$ cat config.mk
export PLATFORM = ihp-sg13g2
export DESIGN_NAME = add8_rr_arbiter
export DESIGN_NICKNAME = d
export VERILOG_FILES = /design/src/rtl/add8_rr_arbiter.sv
export SDC_FILE = /design/constraint.sdc
export NUM_CORES = 1
export LEC_CHECK = 0
export BUFFER_PORTS_ARGS = -buffer_cell sg13g2_buf_2
export CAP_MARGIN = 20
export CORE_MARGIN = 22
export CORE_UTILIZATION = 43
export DETAILED_ROUTE_END_ITERATION = 7
export PLACE_DENSITY_LB_ADDON = 0.25
export SLEW_MARGIN = 10
export SYNTH_ARGS = -nofsm -noshare
export SYNTH_HDL_FRONTEND = slang
export SYNTH_SLANG_ARGS = --single-unit
$ cat constraint.sdc
create_clock -name clk -period 5.8 [get_ports clk]
set_clock_uncertainty 0.1 [all_clocks]
set_input_delay 1.16 -clock clk [delete_from_list [all_inputs] [get_ports clk]]
set_output_delay 1.16 -clock clk [all_outputs]
set_load 0.02 [all_outputs]
$ cat src/rtl/add8_rr_arbiter.sv
// Round-robin arbiter sharing one 8-bit prefix adder among N_REQ requesters.
// Results land in a one-entry tagged response slot with valid/ready handshake.

module prefix_add8 (
  input  logic [7:0] a,
  input  logic [7:0] b,
  output logic [7:0] sum
);

  logic [7:0] g0, p0;
  logic [7:0] g1, p1;
  logic [7:0] g2, p2;
  logic [7:0] g3;

  assign g0 = a & b;
  assign p0 = a ^ b;

  // Kogge-Stone carry tree: spans of 1, 2, 4
  always_comb begin
    g1 = g0;
    p1 = p0;
    for (int i = 1; i < 8; i++) begin
      g1[i] = g0[i] | (p0[i] & g0[i-1]);
      p1[i] = p0[i] & p0[i-1];
    end
  end

  always_comb begin
    g2 = g1;
    p2 = p1;
    for (int i = 2; i < 8; i++) begin
      g2[i] = g1[i] | (p1[i] & g1[i-2]);
      p2[i] = p1[i] & p1[i-2];
    end
  end

  always_comb begin
    g3 = g2;
    for (int i = 4; i < 8; i++) begin
      g3[i] = g2[i] | (p2[i] & g2[i-4]);
    end
  end

  assign sum = p0 ^ {g3[6:0], 1'b0};

endmodule

module add8_rr_arbiter #(
  parameter int N_REQ = 4,
  parameter int ID_W  = 2
) (
  input  logic                 clk,
  input  logic                 rst_n,
  input  logic [N_REQ-1:0]     req_valid,
  input  logic [8*N_REQ-1:0]   req_a,
  input  logic [8*N_REQ-1:0]   req_b,
  output logic [N_REQ-1:0]     req_ready,
  output logic                 rsp_valid,
  input  logic                 rsp_ready,
  output logic [ID_W-1:0]      rsp_id,
  output logic [7:0]           rsp_sum,
  output logic [15:0]          op_count
);

  localparam int IW = ID_W + 1;

  typedef enum logic {
    EMPTY = 1'b0,
    FULL  = 1'b1
  } state_e;

  state_e         state_q;
  logic [ID_W-1:0] ptr_q;
  logic [ID_W-1:0] sel_q;
  logic [ID_W-1:0] rsp_id_q;
  logic [7:0]      rsp_sum_q;
  logic [15:0]     op_count_q;

  logic            slot_free;
  logic            gnt_any;
  logic [ID_W-1:0] gnt_idx;
  logic [IW-1:0]   cand;
  logic            accept;
  logic [ID_W-1:0] sel;
  logic [IW-1:0]   ptr_inc;
  logic [ID_W-1:0] ptr_d;
  logic [7:0]      add_a;
  logic [7:0]      add_b;
  logic [7:0]      add_sum;
  logic [N_REQ-1:0] gnt_oh;

  assign slot_free = (state_q == EMPTY) || rsp_ready;

  // First valid requester at or after ptr, wrapping
  always_comb begin
    gnt_any = 1'b0;
    gnt_idx = '0;
    cand    = '0;
    for (int k = 0; k < N_REQ; k++) begin
      cand = {1'b0, ptr_q} + IW'(k);
      if (cand >= IW'(N_REQ)) begin
        cand = cand - IW'(N_REQ);
      end
      if (!gnt_any && req_valid[cand[ID_W-1:0]]) begin
        gnt_any = 1'b1;
        gnt_idx = cand[ID_W-1:0];
      end
    end
  end

  assign accept = gnt_any && slot_free && rst_n;

  always_comb begin
    gnt_oh = '0;
    if (accept) begin
      gnt_oh[gnt_idx] = 1'b1;
    end
  end

  assign req_ready = gnt_oh;

  assign sel   = accept ? gnt_idx : sel_q;
  assign add_a = req_a[{sel, 3'b000} +: 8];
  assign add_b = req_b[{sel, 3'b000} +: 8];

  prefix_add8 u_add (
    .a   (add_a),
    .b   (add_b),
    .sum (add_sum)
  );

  always_comb begin
    ptr_inc = {1'b0, gnt_idx} + IW'(1);
    ptr_d   = ptr_inc[ID_W-1:0];
    if (ptr_inc >= IW'(N_REQ)) begin
      ptr_d = '0;
    end
  end

  always_ff @(posedge clk or negedge rst_n) begin
    if (!rst_n) begin
      state_q    <= EMPTY;
      ptr_q      <= '0;
      sel_q      <= '0;
      rsp_id_q   <= '0;
      rsp_sum_q  <= '0;
      op_count_q <= '0;
    end else begin
      unique case (state_q)
        EMPTY: begin
          if (accept) state_q <= FULL;
        end
        FULL: begin
          if (!accept && rsp_ready) state_q <= EMPTY;
        end
        default: state_q <= EMPTY;
      endcase
      if (accept) begin
        rsp_sum_q  <= add_sum;
        rsp_id_q   <= gnt_idx;
        sel_q      <= gnt_idx;
        ptr_q      <= ptr_d;
        op_count_q <= op_count_q + 16'd1;
      end
    end
  end

  assign rsp_valid = (state_q == FULL);
  assign rsp_id    = rsp_id_q;
  assign rsp_sum   = rsp_sum_q;
  assign op_count  = op_count_q;

endmodule

==> reports/summary.md, run 1 <==
The internal power of the cells totals 607 uW. The most common cell after layout, fill and taps aside is buf_2. Ranked by total cell area, the synthesized netlist is headed by dfrbpq_1, mux4_1, xnor2_1. Summed over all layers, the global routing overflow is 0. The total DRC errors in the routed layout is 0. In this run the clock root is driven by a buf_4. The tool flagged a number of max-cap violations equal to 0.

In the layout the commonest cells are buf_2, dfrbpq_1, xnor2_1, nand2_1, mux4_1. The flow inserted 0 tap cells. The critical register-to-register path startpoint is ptr_q[1].

The logs give 90 for the initial detailed-routing violation count and 0.0608 for the overall routing resource usage. Once the clock tree was built, the setup fixing pass inserted 0 buffers. The run finished with clean final reports. The cell count after synthesis is 196. The tools report the detailed-route wire length as 8.14 mm. In this run the remaining antenna-violating nets after routing total 0. The fraction of Metal4 tracks used by global routing was 0; the port buffer count was 101. The die height is 136 um, and the slack of the critical path is 1.87 ns.

For the standard-cell row count, the log shows 24. The horizontal die dimension came out at 136 um. Fraction of layout cells with a size suffix above 1: 0.361. The portion of synthesized cell area occupied by the leading cell type was 0.414. In this run the deepest clock path goes through 2 buffers. The detailed-route wire length per cell was 26.0 um; the worst slew margin relative to its limit was 0.759. The hold violation count in the final report is 0. The congestion estimate from routability-driven global placement came to 0.610. The tools report the part of the Yosys area used for sequential elements as 0.414. The ratio of final minimum period to clock period is 0.677.

The number of antenna diodes in the final layout is 0. The worst path arrival time is 3.93 ns, and the synthesized area divided by synthesized cell count is 18.7 um2. The slack of the worst reg-to-reg path was 2.61 ns. The tools report the via count of the first global-routing pass as 1876.

The run gives 0.179 ns as the worst hold-check slack. The clock net sink count is 31. Most area-hungry cell type in the Yosys netlist: dfrbpq_1. TritonCTS built the clock tree. For the Yosys warning count, the log shows 1. The critical path in this run is classified as primary input to flip-flop.

The total power came out at 851 uW. Following the worst setup path forward leads to its endpoint at rsp_sum[5]. For this run, the top clock speed supported by timing is 255 MHz. The minimum clock period after layout was 3.93 ns. The mapped netlist covers 3670 um2. Power density relative to cell area: 181 nW/um2.

After synthesis the netlist holds a flip-flop and latch count of 31. VDD sags by at most 1.77 mV. The tools report the max-slew violation count as 0. The pre-antenna-repair detailed-routing pass consisted of 4 iterations.

The post-synth net total is 267. The tools report the die outline area as 18600 um2. In this run the static leakage power is 0.258 uW.

The worst hold path begins at op_count[15]. The clock network latency to the later pin of the worst-skew pair was 0.22 ns. The most used routing layer in global routing is Metal2. Startpoint kind of the worst setup timing path: a primary input. For the number of levels the H-tree was split into, the log shows 3. For the sequential power share, the log shows 0.479.

The Metal3 usage was 0.107. For the pin with the worst max-slew slack, the measured transition is 0.604 ns. The tools report the total setup violations reported at the end of the flow as 0. Before CTS, the worst setup slack after placement is 1.64 ns. In this run, CTS created clock tree buffers numbering 9.

The number of distinct library cells after synthesis was 31. The logs give 0 for the hold buffer count at CTS and 385 for the layout net count. The detail-routed via count per cell is 5.46, and the net switching component of the power is 244 uW. Of all nets on the critical path, the largest fanout is 7.

In this run the worst setup path begins at req_valid[3]. The logs give 0 for the number of gates resized after CTS and 0 for the number of antenna violations at the first check in global routing. The I/O pin total is 102, and the maximum number of pins on one net before global-route repair is 9. The logs give 1709 for the total via count in the routed design and 0.123 for the clock group share of total power. The number of max-fanout violations in the final report is 0. Setup repair after global routing left no endpoint under its margin. The portion of total power attributed to combinational logic came out at 0.398. The initial core utilization is 0.438.

STA classifies the critical path endpoint as a flip-flop. The endpoint identified for the worst register-to-register timing path is rsp_sum[5]. Clock transition time at the flip-flop clock pins of the worst setup and hold paths: 0.03 ns. The layout overhead on the synthesized area was 28.3%. The path class of the tightest hold or removal check is flip-flop to flip-flop. The switching part of the total works out to 0.286. The logs give 8360 um2 for the core region area and 6.91 mm for the HPWL after detailed placement. The wire length of the first global-routing pass came out at 11.9 mm. In the final timing run, aggregate negative setup slack is 0 ns. For the worst flop-to-flop path, the logic depth is 12.

For the required time of the critical path, the log shows 5.80 ns. The Metal2 layer usage reported by global route is 0.139.
-- synthesized netlist by cell type --
cell type  count
a21o_1         3
a21oi_1        4
a21oi_2        1
a221oi_1       2
a22oi_1        2
and2_1         5
and2_2         1
and3_2         1
buf_1          2
buf_16         1
buf_2          2
buf_8          1
dfrbpq_1      31
inv_1         10
mux2_1         1
mux4_1        15
nand2_1       18
nand2b_1       3
nand3_1        9
nand3b_1       1
nand4_1        5
nor2_1        13
nor2b_1        4
nor3_1         6
nor4_1         2
o21ai_1       13
or2_1          3
or3_1          2
or4_1          1
xnor2_1       27
xor2_1         7
-- layer usage --
| layer | wire, um | up-vias |
|---|---|---|
| Metal5 | 0 | - |
| Metal2 | 4050 | 727 |
| Metal4 | 73 | 0 |
| Metal1 | - | 969 |
| Metal3 | 4020 | 13 |
-- stage by stage --
stage           util  instances  area, um2
4_1_cts        0.563        313       4700
3_5_place_dp   0.546        303       4570
2_1_floorplan      -        196       3670
3_3_place_gp   0.546        303       4570
5_1_grt        0.563        313       4700
6_report       0.563        313       4700
-- area by class of cell --
type / instances / area [um2]
multi-input cells: 149 / 1990
repair buffers: 113 / 1000
clock inverters: 1 / 5.44
fillers: 461 / 3660
clock buffers: 9 / 131
inverters: 10 / 54.4
flip-flops and latches: 31 / 1520
-- how the worst min path moves through the flow --
stage                   end  slack (ns)  cells after the start
6_report       op_count[15]        0.18                      1
5_1_grt        op_count[15]        0.19                      1
4_1_cts        op_count[15]        0.18                      1
3_5_place_dp   op_count[15]        0.17                      1
3_3_place_gp   op_count[15]        0.17                      1
2_1_floorplan      ptr_q[0]        0.20                      2
-- worst max-delay path, cell delays in order --
cell and delay, ns:
buf_2 0.07, nor2b_1 0.05, o21ai_1 0.08, nand4_1 0.31, o21ai_1 0.60, buf_1 0.32, buf_1 0.33, mux4_1 0.34
a221oi_1 0.25, o21ai_1 0.12, a22oi_1 0.11, xnor2_1 0.11, o21ai_1 0.06
-- flip-flops by register name, indices dropped and copies added, names as in the netlist --
name	count
rsp_id	2
ptr_q	2
rsp_valid	1
op_count	16
rsp_sum	8
sel_q	2
-- logic make-up after synthesis --
family	share of synthesized area
xor gates and xnor gates	0.135
DFF	0.414
buffers and inverters	0.0426
AOI/OAI and AO/OA	0.0703
muxes	0.161
and+or+nand+nor	0.177
-- power by group through the flow --
stage          clock, uW  combinational, uW  sequential [uW]
6_report             104                339              408
5_1_grt              116                372              414
4_1_cts              107                343              409
3_5_place_dp           0                343              411
3_3_place_gp           0                340              410
2_1_floorplan          0                226              435
(Power assumes the default switching activity.)
==> run 2, diff against run 1 <==
Settings changed: ABC_AREA from default to 1.
Clock period 5.8 ns to 3.5 ns, I/O delays scaled along.
==> run 2 against run 1 <==
Compared with the run above: critical path depth grew 16; first-iteration DRC count shrank 23%; non-clock buffer count grew 7; die area grew 8.3%; utilization shrank 0.29 points; sequential power grew 68%; sequential share of layout area shrank 2.8 points; combinational power grew to 3.4 times the previous value; register-to-register slack lost 1.9 ns; power grew 140%; critical path type unchanged.
==> reports/summary.md, run 2 <==
The run finished with clean final reports. In this run the static leakage power is 0.274 uW. The region available for standard cell placement spans 9210 um2.

The library cells used most frequently in the layout, excluding fill and tap cells, are buf_2, nand2_1, dfrbpq_1, a21oi_1. For the net switching component of the power, the log shows 803 uW. The via count of the first global-routing pass was 2310; the sequential power share was 0.341. The tools report the die outline area as 20100 um2. Clock group share of total power: 0.086.

The run gives 0.573 as the portion of total power attributed to combinational logic. The start point of the worst hold path is op_count[10]. For the pin with the worst max-slew slack, the measured transition is 0.247 ns. The required time of the critical path is 3.50 ns. The synthesized design spends more area on one cell type than any other, namely dfrbpq_1. By startpoint and endpoint, the worst setup path is classified as primary input to flip-flop. The max-slew violation count is 0, and the internal power is 1210 uW. Data arrives at the worst endpoint at 2.88 ns.

Broken down by cell family, the worst path's largest delay share belongs to simple AND/OR/NAND/NOR gates. The startpoint identified for the worst register-to-register timing path is ptr_q[0]. After detailed routing, the average wire length per cell comes to 21.7 um. Averaged over all synthesized cells, the footprint is 13.7 um2.

In the post-synthesis netlist, the cell with the most instances is nand2_1. The part of the Yosys area used for sequential elements is 0.369. The reported max-cap violation count was 0; the share of the core filled with cells was 0.560. The run gives 69 as the initial detailed-routing violation count.

Hold repair after CTS inserted 0 buffers. In the synthesized netlist, the cells that appear most often are nand2_1, dfrbpq_1, a21oi_1. The flip-flop and latch count after synthesis came out at 31. The parity-gate share of the synthesized area counting xor and xnor cells works out to 0.116. The number of antenna cells inserted was 0; the area after detailed placement was 5020 um2. The total overflow left after global routing is 0. After detailed routing, the number of remaining DRC violations is 0. The clock tree synthesis step divided the H-tree into 3 levels. For this run, the post-layout net count is 493.

The area growth from synthesis to layout is 25.1%. The element type at the critical path end is a flip-flop. The run gives 301 as the cell count after synthesis.

The cell sitting at the root of the clock tree is a buf_4. The number of gates resized after CTS was 0; the final instance area was 5150 um2. The number of nets handed over by synthesis was 372.

The global placer's final weighted congestion was 0.581. The switching part of the total was 0.399. The ratio of final minimum period to clock period was 0.823; the detailed-route wire length was 9.16 mm.

The wire length of the first global-routing pass was 14.2 mm. During I/O placement, the number of pins put on the boundary was 102. The number of max-fanout violations in the final report was 0; the path depth of the worst reg2reg path was 29. For the area of the mapped netlist, the log shows 4120 um2.

Clock-pin slew was measured on the worst setup and hold paths at 0.04 ns. Fraction of layout cells with a size suffix above 1: 0.349. The number of clock buffers inserted by TritonCTS came out at 9.

The compound-cell area share of the yosys netlist was 0.111; the hold violation count in the final report was 0. Leaving out fill and tap cells, the most frequent cell in the layout is buf_2. TritonCTS built the clock tree. The setup check on the worst reg-to-reg path leaves a slack of 0.71 ns. Combinational family with the most area after synthesis: simple AND/OR/NAND/NOR gates. The die is 142 um wide. Yosys attributes the largest share of cell area to dfrbpq_1, nand2_1, nand2_2.

In this run the worst hold path is classified as flip-flop to flip-flop. The worst setup path is launched from a primary input. The maximum number of pins on one net before global-route repair came out at 9. The fraction of synthesized area in multiplexers is 0. The number of tapcells was 0; the number of buffers on the longest clock path was 2. The run gives 2010 uW as the total power.

The Yosys warning count came out at 1. During placement, the flow inserted port buffers numbering 101. For the total via count in the routed design, the log shows 2164. The pre-antenna-repair detailed-routing pass consisted of 4 iterations.

The accumulated negative setup slack was 0 ns; the worst slew margin relative to its limit was 0.902. The simple logic cell fraction of the synthesized area is 0.328, and the peak ir drop on the vdd network is 5.80 mV. The cell repeated most along the worst path is nand2_2. The initialized floorplan defines 25 standard-cell rows. The path with the worst hold slack has its endpoint at op_count[10].

The HPWL after detailed placement is 7.79 mm, and the clock network latency to the later pin of the worst-skew pair is 0.22 ns. In this design, the stage delay of the slowest critical-path cell is 0.25 ns. The dominant register cell in the synthesized netlist is dfrbpq_1. The number of flip-flops in the largest register came out at 16. Clock net sink count: 31.

The number of stages on the worst hold path works out to 1. The worst flop-to-flop path endpoint was rsp_sum[7]. The portion of synthesized cell area occupied by the leading cell type is 0.369, and the peak fanout along the critical path is 8.

The logs give 0.447 for the initial core utilization and 0 for the number of nets with antenna violations after detailed routing. Static timing analysis puts the maximum clock frequency at 347 MHz. The overall routing resource usage is 0.0638, and the minimum clock period after layout is 2.88 ns.

The sum of buffers and inverters on the critical path is 3, and the number of antenna violations at the first check in global routing is 0. The total setup violations reported at the end of the flow was 0. For this design the ratio of total power to cell area is 390 nW/um2.

The slowest stage cell on the critical path was nand3_1. Setup repair after global routing left no endpoint under its margin. The detail-routed via count per cell works out to 5.14. In this run the vertical extent of the chip is 142 um. In this run, distinct cell masters in the synthesized netlist total 31.

The count of buffers added by post-CTS timing repair for setup came out at 0.
run 2: changes by cell type after synthesis, moves of 6 or more:
cell and change:
a21oi_1 +24, inv_1 +12, mux4_1 -15, nand2_1 +35
nand2_2 +25, nand2b_1 +6, nand3_1 +10, nor2_1 +12
xnor2_1 -11, xor2_1 +10
run 2: logic make-up (layout without fill, tap and decap cells):
kind of cell,Yosys count,after routing
and+or+nand+nor,154,154
AOI/OAI and AO/OA,48,48
buffers and inverters,35,155
xor gates and xnor gates,33,33
DFF,31,31
run 2: stage by stage:
step / hold WS, ns / std cells / setup WS (ns)
floorplan: 0.220 / 301 / 0.870
detailed placement: 0.184 / 411 / 0.382
global route: 0.207 / 421 / 0.320
global placement: 0.169 / 411 / 0.524
CTS: 0.194 / 421 / 0.608
finish: 0.192 / 421 / 0.620
run 2: final cells by class:
| class | count | area (um2) |
|---|---|---|
| inverter | 25 | 156 |
| fill | 571 | 4060 |
| sequential | 31 | 1520 |
| clock inverter | 1 | 5.44 |
| multi-input combinational | 235 | 2290 |
| timing repair buffer | 120 | 1050 |
| clock buffer | 9 | 131 |
run 2: power groups by stage:
stage | clock [uW] | combinational [uW] | sequential, uW
after floorplan | 0 | 882 | 734
after global placement | 0 | 1140 | 687
after detailed placement | 0 | 1160 | 691
after CTS | 177 | 1160 | 687
after global routing | 191 | 1300 | 693
final | 173 | 1150 | 685
run 2: worst max path at each step:
stage | from | to | cells past startpoint
6_report | req_valid[3] | rsp_sum[7] | 29
5_1_grt | req_valid[0] | rsp_sum[7] | 29
4_1_cts | req_valid[3] | rsp_sum[7] | 29
3_5_place_dp | req_valid[3] | rsp_sum[7] | 29
3_3_place_gp | req_valid[3] | rsp_sum[7] | 29
2_1_floorplan | req_valid[3] | op_count[15] | 23
run 2: routing by layer:
layer,GRT usage,vias up,routed length (um)
Metal4,0,0,15
Metal2,0.154,927,4780
Metal1,-,1231,-
Metal3,0.107,6,4360
Metal5,0,-,0
==> run 3, diff against run 2 <==
Clock period 3.5 ns to 2.5 ns, I/O delays scaled along.
==> run 3 against run 2 <==
Compared with the run above: register-to-register slack lost 0.49 ns; count of clock-buffer cells in the layout did not move; die area unchanged; sequential cell count did not move; power up 66%; sequential power is 40% higher; first-iteration DRC count up 81%; wire length increased by 5.4%; global-route usage about the same; largest cell class unchanged; highest routed layer unchanged.
==> reports/summary.md, run 3 (synthesized netlist as in run 2, its figures left out) <==
The fraction of layout cells with a size suffix above 1 was 0.384; the number of buffers on the longest clock path was 2. In this run the number of H-tree levels came out at 3. The repair_antennas step left the layout with diodes totalling 0.

The number of tapcells is 0. In the routed design, unresolved DRC markers number 0. At the pin with the least slew margin, the transition time is 0.220 ns. After clock tree synthesis, the clock-pin slew on the worst setup and hold paths is 0.04 ns. The run finished with clean final reports.

The final layout contains routed wiring with a total length of 9.65 mm. The ratio of final minimum period to clock period was 0.935; the number of flip-flops in the largest register was 16. For this design the static power due to leakage is 0.241 uW. The maximum number of pins on one net before global-route repair is 9, and the number of clock buffers inserted by TritonCTS is 9. The via count of the first global-routing pass was 2425; the total setup violations reported at the end of the flow was 0. The run gives 0 as the global-route congestion overflow total.

The die outline area was 20100 um2. The initial detailed-routing violation count is 125, and the detail-routed via count per cell is 4.91. The run gives 428 MHz as the maximum achievable frequency.

For this design the top-level I/O count stands at 102. Compared with the post-synthesis result, the final layout area differs by 42.1%. At the end of routability-driven placement, the weighted congestion stood at 0.584.

The worst slew margin relative to its limit was 0.912. Counting the fill cells in the layout gives 544. The peak fanout along the critical path was 8; the number of antenna violations at the first check in global routing was 0.

The core region is 9210 um2. The logs give 0.636 for the share of the core filled with cells and 0 for the reported max-cap violation count. For the total iterations of the first detailed-routing run, the log shows 4.

At the worst endpoint, the required time is 2.50 ns. Data on the critical path arrives at its endpoint at 2.34 ns. Dividing total power by cell area gives a power density of 568 nW/um2. Across all hold checks on the routed design, the worst slack comes to 0.178 ns. The cell repeated most along the worst path was nand2_2. The top cell types in the final layout, fill and taps aside, are buf_2, buf_1, nand2_1, nand2_2, dfrbpq_1. The run gives 3330 uW as the total power.

The run gives 25 as the standard-cell row count. The port buffer count is 101, and the sum of buffers and inverters on the critical path is 5. The first global-routing pass estimated 14.3 mm of wire. In this design, the stage delay of the slowest critical-path cell is 0.13 ns. From bottom edge to top edge, the die measures 142 um.

The minimum clock period after layout came out at 2.34 ns. The worst setup path is of the primary input to flip-flop kind. TritonCTS built the clock tree. The hold violation count in the final report was 0; the layout net count was 557. Post-placement worst setup slack: -0.0866 ns.

The detailed-route wire length per cell was 19.9 um. For the overall routing resource usage, the log shows 0.0640. The tools report the clock root buffer as buf_4. Type of the tightest min-delay check: flip-flop to flip-flop.

The slowest stage of the critical path is the nand3_1 cell. Once detailed placement completed, the half-perimeter wirelength came to 8.02 mm. The tools report the number of nets with antenna violations after detailed routing as 0. Measured along the x axis, the die boundary spans 142 um. The tools report the total via count in the routed design as 2380. Initial core utilization: 0.447.

VDD sags by at most 6.93 mV. Number of max-fanout violations in the final report: 0. The element type at the critical path end was a flip-flop.

The tools report the max-slew violation count as 0. The tools report the slack of the critical path as 0.161 ns. The largest delay contributor family on the critical path was simple AND/OR/NAND/NOR gates.

The clock net sink count is 31, and the accumulated negative setup slack is 0 ns. STA classifies the critical path startpoint as a primary input. Most common cell after layout, fill and taps aside: buf_2. Clock network latency to the later pin of the worst-skew pair: 0.21 ns.
[run 3: changes by cell type in the layout (fill, tap and decap cells not counted), sizes merged]
cell / delta
buf: +64
[run 3: path summary, 6_finish.rpt]
| check | start | to | slack [ns] | cells past startpoint |
|---|---|---|---|---|
| setup / recovery | req_valid[0] | rsp_sum[7] | 0.16 | 30 |
| hold / removal | op_count[15] | op_count[15] | 0.18 | 1 |
| setup reg to reg | ptr_q[0] | rsp_sum[7] | 0.22 | 27 |
| hold reg to reg | op_count[15] | op_count[15] | 0.18 | 1 |
| max in group asynchronous | rst_n | rsp_sum[5] | 1.22 | 4 |
| min in group asynchronous | rst_n | op_count[9] | 0.54 | 2 |
[run 3: layer usage]
| metal | track usage | share of wire | wire length, um |
|---|---|---|---|
| Metal4 | 0 | 0.017 | 163 |
| Metal2 | 0.155 | 0.52 | 5040 |
| Metal3 | 0.107 | 0.46 | 4450 |
| Metal5 | 0 | 0 | 0 |
[run 3: area by class of cell]
| class | instances | area (um2) | area share |
|---|---|---|---|
| timing repair buffer | 184 | 1670 | 0.285 |
| inverter | 25 | 161 | 0.0276 |
| clock buffer | 9 | 131 | 0.0223 |
| sequential | 31 | 1520 | 0.260 |
| multi-input combinational | 235 | 2370 | 0.405 |
| clock inverter | 1 | 5.44 | 0.000929 |
[run 3: through the flow]
stage               std cells  area (um2)
detailed placement        463        5480
floorplan                 301        4120
CTS                       473        5620
finish                    485        5860
global route              485        5860
global placement          463        5480
[run 3: where the power goes]
group          internal, uW  switching (uW)
combinational          1020            1110
clock                   132             107
sequential              897            64.2
total                  2050            1280
[run 3: repair_timing]
| item | 4_1_cts | 5_1_grt |
|---|---|---|
| endpoints found under the setup margin | 0 | 6 |
| hold buffers | 0 | 0 |
| resized for setup | 0 | 35 |
| setup buffers | 0 | 13 |
[run 3: worst reg2reg max path: stages (launching register included)]
cell,delay [ns]
dfrbpq_2,0.20
buf_8,0.09
xnor2_1,0.13
nand2_1,0.10
inv_1,0.05
nor2_2,0.05
nand2_2,0.03
nand3_1,0.09
nand3_1,0.09
nand2_2,0.12
buf_8,0.12
buf_8,0.08
o21ai_1,0.12
nand2_2,0.08
xor2_1,0.11
nand2_1,0.06
nand2_2,0.05
nand2_2,0.04
nand2_2,0.05
nand2_2,0.03
nand2_2,0.05
nand2_2,0.04
nand2_2,0.06
nand2_2,0.05
nand2_2,0.05
nand2_2,0.03
nand3_1,0.07
nand2_1,0.04
